--- src/rtl/cpu_pkg.sv ---
// Shared core definitions: datapath widths, register indices and memtoReg encodings
// used by the decoder, the MEM/WB register and the writeback stage.
package cpu_pkg;

   localparam int DATA_W = 32;
   localparam int ADDR_W = 5;
   localparam int NREG   = 32;

   localparam logic [4:0] REG_ZERO = 5'd0;
   localparam logic [4:0] REG_RA   = 5'd31;

   typedef enum logic [1:0] {
      MEMTOREG_ALU  = 2'b00,
      MEMTOREG_MEM  = 2'b01,
      MEMTOREG_LINK = 2'b10,
      MEMTOREG_RSVD = 2'b11
   } memtoreg_e;

endpackage

--- src/rtl/wb_mux.sv ---
// Writeback data select: ALU result, load data or the PC+4 return link.
// The reserved encoding yields zero so a bad decode can never leak stale data.
module wb_mux
   import cpu_pkg::*;
#(
   parameter int DATA_W = cpu_pkg::DATA_W
) (
   input  logic [1:0]        memtoreg_i,
   input  logic [DATA_W-1:0] alu_result_i,
   input  logic [DATA_W-1:0] read_data_i,
   input  logic [DATA_W-1:0] pc_i,
   output logic [DATA_W-1:0] wb_data_o
);

   logic [DATA_W-1:0] link_addr;

   // Link value wraps modulo 2^DATA_W, so the top word of memory links to 0.
   assign link_addr = pc_i + DATA_W'(4);

   always_comb begin
      wb_data_o = '0;
      case (memtoreg_e'(memtoreg_i))
         MEMTOREG_ALU:  wb_data_o = alu_result_i;
         MEMTOREG_MEM:  wb_data_o = read_data_i;
         MEMTOREG_LINK: wb_data_o = link_addr;
         default:       wb_data_o = '0;
      endcase
   end

endmodule

--- src/rtl/wb_regfile.sv ---
// Writeback stage and general register file: selects writeback data, commits it,
// serves rs/rt reads and counts committed writes. Macro WB_READ_BYPASS_EN enables
// same-cycle write-before-read on the read ports.
module wb_regfile
   import cpu_pkg::*;
#(
   parameter int DATA_W = cpu_pkg::DATA_W,
   parameter int NREG   = cpu_pkg::NREG,
   parameter int ADDR_W = cpu_pkg::ADDR_W,
   parameter int CNT_W  = 32
) (
   input  logic              clk,
   input  logic              rst,
   input  logic [1:0]        memtoReg,
   input  logic              regWrite,
   input  logic              hold,
   input  logic [DATA_W-1:0] ALUResult,
   input  logic [DATA_W-1:0] readData,
   input  logic [DATA_W-1:0] PC,
   input  logic [ADDR_W-1:0] writeReg,
   input  logic [ADDR_W-1:0] rs_addr,
   input  logic [ADDR_W-1:0] rt_addr,
   output logic [DATA_W-1:0] rs_data,
   output logic [DATA_W-1:0] rt_data,
   output logic [DATA_W-1:0] wb_data,
   output logic              wb_commit,
   output logic [CNT_W-1:0]  wr_count
);

   logic [DATA_W-1:0] regs_q [NREG];
   logic [CNT_W-1:0]  wr_count_q;
   logic [CNT_W-1:0]  wr_count_d;
   logic [DATA_W-1:0] rs_stored;
   logic [DATA_W-1:0] rt_stored;

   wb_mux #(
      .DATA_W (DATA_W)
   ) u_wb_mux (
      .memtoreg_i   (memtoReg),
      .alu_result_i (ALUResult),
      .read_data_i  (readData),
      .pc_i         (PC),
      .wb_data_o    (wb_data)
   );

   // Register 0 is hardwired zero, so writes to it are dropped and not counted.
   assign wb_commit = regWrite & ~hold & (writeReg != '0);

   always_comb begin
      wr_count_d = wr_count_q;
      if (wb_commit) begin
         wr_count_d = wr_count_q + CNT_W'(1);
      end
   end

   always_ff @(posedge clk or negedge rst) begin
      if (!rst) begin
         for (int i = 0; i < NREG; i++) begin
            regs_q[i] <= '0;
         end
         wr_count_q <= '0;
      end else begin
         if (wb_commit) begin
            regs_q[writeReg] <= wb_data;
         end
         wr_count_q <= wr_count_d;
      end
   end

   assign wr_count  = wr_count_q;
   assign rs_stored = (rs_addr == '0) ? '0 : regs_q[rs_addr];
   assign rt_stored = (rt_addr == '0) ? '0 : regs_q[rt_addr];

`ifdef WB_READ_BYPASS_EN
   // Bypass is gated by rst so reads stay zero for the whole reset window.
   always_comb begin
      rs_data = rs_stored;
      rt_data = rt_stored;
      if (rst && wb_commit && (rs_addr == writeReg)) begin
         rs_data = wb_data;
      end
      if (rst && wb_commit && (rt_addr == writeReg)) begin
         rt_data = wb_data;
      end
   end
`else
   // Stored contents only; the hazard unit forwards from wb_data for the gap cycle.
   assign rs_data = rs_stored;
   assign rt_data = rt_stored;
`endif

endmodule

--- config.mk ---
export PLATFORM = asap7
export DESIGN_NAME = wb_regfile
export DESIGN_NICKNAME = d
export VERILOG_FILES = /design/src/rtl/cpu_pkg.sv /design/src/rtl/wb_mux.sv /design/src/rtl/wb_regfile.sv
export SDC_FILE = /design/constraint.sdc
export NUM_CORES = 2
export LEC_CHECK = 0
export BUFFER_PORTS_ARGS = -buffer_cell BUFx4_ASAP7_75t_R
export CORE_MARGIN = 2.5
export CORE_UTILIZATION = 40
export CORNER = TC
export DETAILED_ROUTE_END_ITERATION = 10
export HOLD_SLACK_MARGIN = 15.0
export PLACE_DENSITY = 0.57
export SYNTH_ARGS = -nofsm -noshare
export SYNTH_HDL_FRONTEND = slang
export SYNTH_SLANG_ARGS = --single-unit
--- constraint.sdc ---
# times in ps, capacitances in fF
create_clock -name clk -period 450 [get_ports clk]
set_input_delay 22.5 -clock clk [delete_from_list [all_inputs] [get_ports clk]]
set_output_delay 22.5 -clock clk [all_outputs]
set_load 5 [all_outputs]
==> impl_metrics.json <==
{
  "viasPerCell": 9.32,
  "cts_buffers": 60,
  "cts_buffer_depth": 3,
  "p_int_w": 0.00592,
  "worstPathRequired_ps": 428,
  "endpoint_kind": "primary output",
  "finalNetCount": 8373,
  "rsz0062_at_grt": "no",
  "fin_area_um2": 1080,
  "synth_largest_area_cell": "DFFASRHQNx1",
  "max_freq_mhz": 2220,
  "hold_viol_final": 0,
  "power_density_nw_per_um2": 8100,
  "grt_pass1_wl_mm": 48.3,
  "track_usage": 0.138,
  "clock_sinks": 1024,
  "finalClockSkew_ps": 7.33,
  "postSynthCellCount": 7283,
  "syn_avg_cell_area_um2": 0.133,
  "violations": "max-slew violations, negative setup slack",
  "port_buffers": 245,
  "die_x_um": 54.3,
  "relSlewSlack": -0.0947,
  "cap_violations": 0,
  "yosys.cell_types.count": 37,
  "path_class": "in -> out",
  "hold_class": "in -> reg",
  "drc": 0,
  "drtPass1Iterations": 5,
  "dr_wl_m4_mm": 5.90,
  "cts.htree.levels": 2,
  "gr-total-overflow": 0,
  "synth_common_cells": "NAND2x1 (1,311), DFFASRHQNx1 (1,024), OA21x2 (870)",
  "gp_congestion": 0.611,
  "slew_violations": 67,
  "p_sw_w": 0.00280,
  "cts.clk_slew.worst_paths_ps": 20,
  "cts_tree": "done",
  "die_area_um2": 2950,
  "start_kind": "primary input",
  "final_util": 0.447,
  "async_flop_share": 1.00,
  "switching_share": 0.321,
  "min_period_ps": 450,
  "finalCritPeriodShare": 1.00,
  "grt_max_degree": 148,
  "first_global_vias": 66200,
  "num_rows": 181,
  "power_w": 0.00872,
  "fillers": 12200,
  "critical_path.max_fanout": 45,
  "postRouteAntennaNets": 0,
  "cts_setup_buffers": 0,
  "status": "finished, violations left",
  "vias": 81600,
  "synth_top_flop_cell": "DFFASRHQNx1",
  "die_h_um": 54.3,
  "ys_ff_latch": 1024,
  "initial_core_util": 0.404,
  "fp.coreArea_um2": 2410,
  "p_leak_nw": 829,
  "p_clk_frac": 0.295,
  "peakVddDrop_mv": 4.32,
  "avgRoutedWirePerCell_um": 4.05,
  "wl_m3_mm": 16.7,
  "timing.final.ws_setup_ps": -0.189,
  "yosysTopAreaCellShare": 0.399,
  "setup_viol": 1,
  "n_antenna_cell": 0,
  "drtIter0Drc": 2497,
  "drt-m2-wl_mm": 12.1,
  "pin_count": 246,
  "clock_latency_ps": 106,
  "wl_mm": 35.5,
  "worstMarginPinSlew_ps": 350,
  "area_delta_synth_final_pct": 10.7,
  "power_frac_comb": 0.306,
  "arrival_ps": 428,
  "drive_gt1_frac": 0.366,
  "seq_area_frac_synth": 0.399,
  "power_frac_seq": 0.398,
  "placed_cell_area_um2": 1040,
  "ys_warn_count": 1,
  "netlist_area_um2": 972,
  "ctsRootBufferMaster": "BUFx16f",
  "synth_area_leaders": "DFFASRHQNx1 (40%), NAND2x1 (12%), OA21x2 (9.1%)",
  "yosysMostFrequentCell": "NAND2x1",
  "place_ws_ps": 27.7,
  "hold_slack_ps": 26.0,
  "hpwl_mm": 23.1
}
critical path: stages:
cell and delay (ps):
BUFx6f 31, INVx5 51, BUFx6f 45, BUFx3 42
OA211x2 47, OR3x1 30, AO32x1 36, OA21x2 30
BUFx4 33
power groups by stage:
stage	combinational [W]	sequential, W	clock (W)
6_report	0.00267	0.00347	0.00257
5_1_grt	0.00277	0.00350	0.00265
4_1_cts	0.00264	0.00347	0.00257
3_5_place_dp	0.00262	0.00352	0
2_1_floorplan	0.00215	0.00347	0
3_3_place_gp	0.00260	0.00352	0
final cells by class:
class	count	area [µm²]	area share
Multi-Input combinational cell	4954	504	0.469
Timing Repair Buffer	643	68.0	0.0632
Inverter	549	24.2	0.0225
Tie cell	1024	44.8	0.0416
Sequential cell	1024	388	0.361
Clock buffer	83	29.7	0.0276
Clock inverter	27	3.16	0.00294
Tap cell	453	13.2	0.0123
per-stage QoR:
step | instances | setup TNS (ps)
6_report | 8757 | -0.189
5_1_grt | 8757 | 0
4_1_cts | 8757 | 0
3_5_place_dp | 8579 | 0
3_3_place_gp | 8579 | 0
2_1_floorplan | 8306 | 0
cell families after synthesis:
group / synth area share
AO/OA/AOI/OAI: 0.308
AND/OR/NAND/NOR: 0.204
buffers and inverters: 0.0816
flip-flops: 0.399
XOR/XNOR: 0.00746
other: 0.0000450
flip-flops by register name (all words and copies together), names as in the netlist:
| signal | cells |
|---|---|
| regs_q | 992 |
| wr_count | 32 |
routing by layer:
layer	vias up	track usage	part of all wire
M6	3	0	0.00014
M3	7436	0.271	0.47
M5	11	0.0213	0.023
M1	26300	-	-
M7	-	0.000391	0.00031
M4	541	0.0631	0.17
M2	47400	0.318	0.34
worst paths after layout:
path                          startpoint           end  slack [ps]  cells past startpoint
setup / recovery              rs_addr[1]   rs_data[24]        -0.2                      9
hold reg to reg              regs_q[124]   regs_q[124]          57                      1
max in group asynchronous            rst   wr_count[7]         167                      7
min in group asynchronous            rst   regs_q[808]          44                      6
hold / removal             ALUResult[10]   regs_q[362]          26                      4
setup reg to reg             wr_count[3]  wr_count[26]          56                      5
cells in the final DEF, fill, tap and decap left out, types with 15 or more instances in the layout:
master / count
OA21x2: 870
TIEHIx1: 1024
BUFx4: 240
OA33x2: 101
NOR2x1: 39
AND5x1: 15
AO21x1: 553
DFFASRHQNx1: 1024
AND4x1: 34
AO221x1: 17
BUFx6f: 112
INVx1: 542
AOI22x1: 240
OR2x2: 59
BUFx10: 25
AO32x1: 56
AO33x2: 27
OA211x2: 728
XNOR2x2: 33
AOI221x1: 48
OR4x1: 19
AND2x2: 451
BUFx3: 202
BUFx2: 73
AND3x1: 71
OR3x1: 212
NAND2x1: 1311
BUFx24: 57
repair_timing:
| action | CTS | global route |
|---|---|---|
| hold endpoints to repair | 1223 | 0 |
| hold buffers | 68 | 0 |
| resized for setup | 0 | 1 |
| endpoints found under the setup margin | 0 | 1 |
Note: power is estimated with default switching activity, not from simulation.
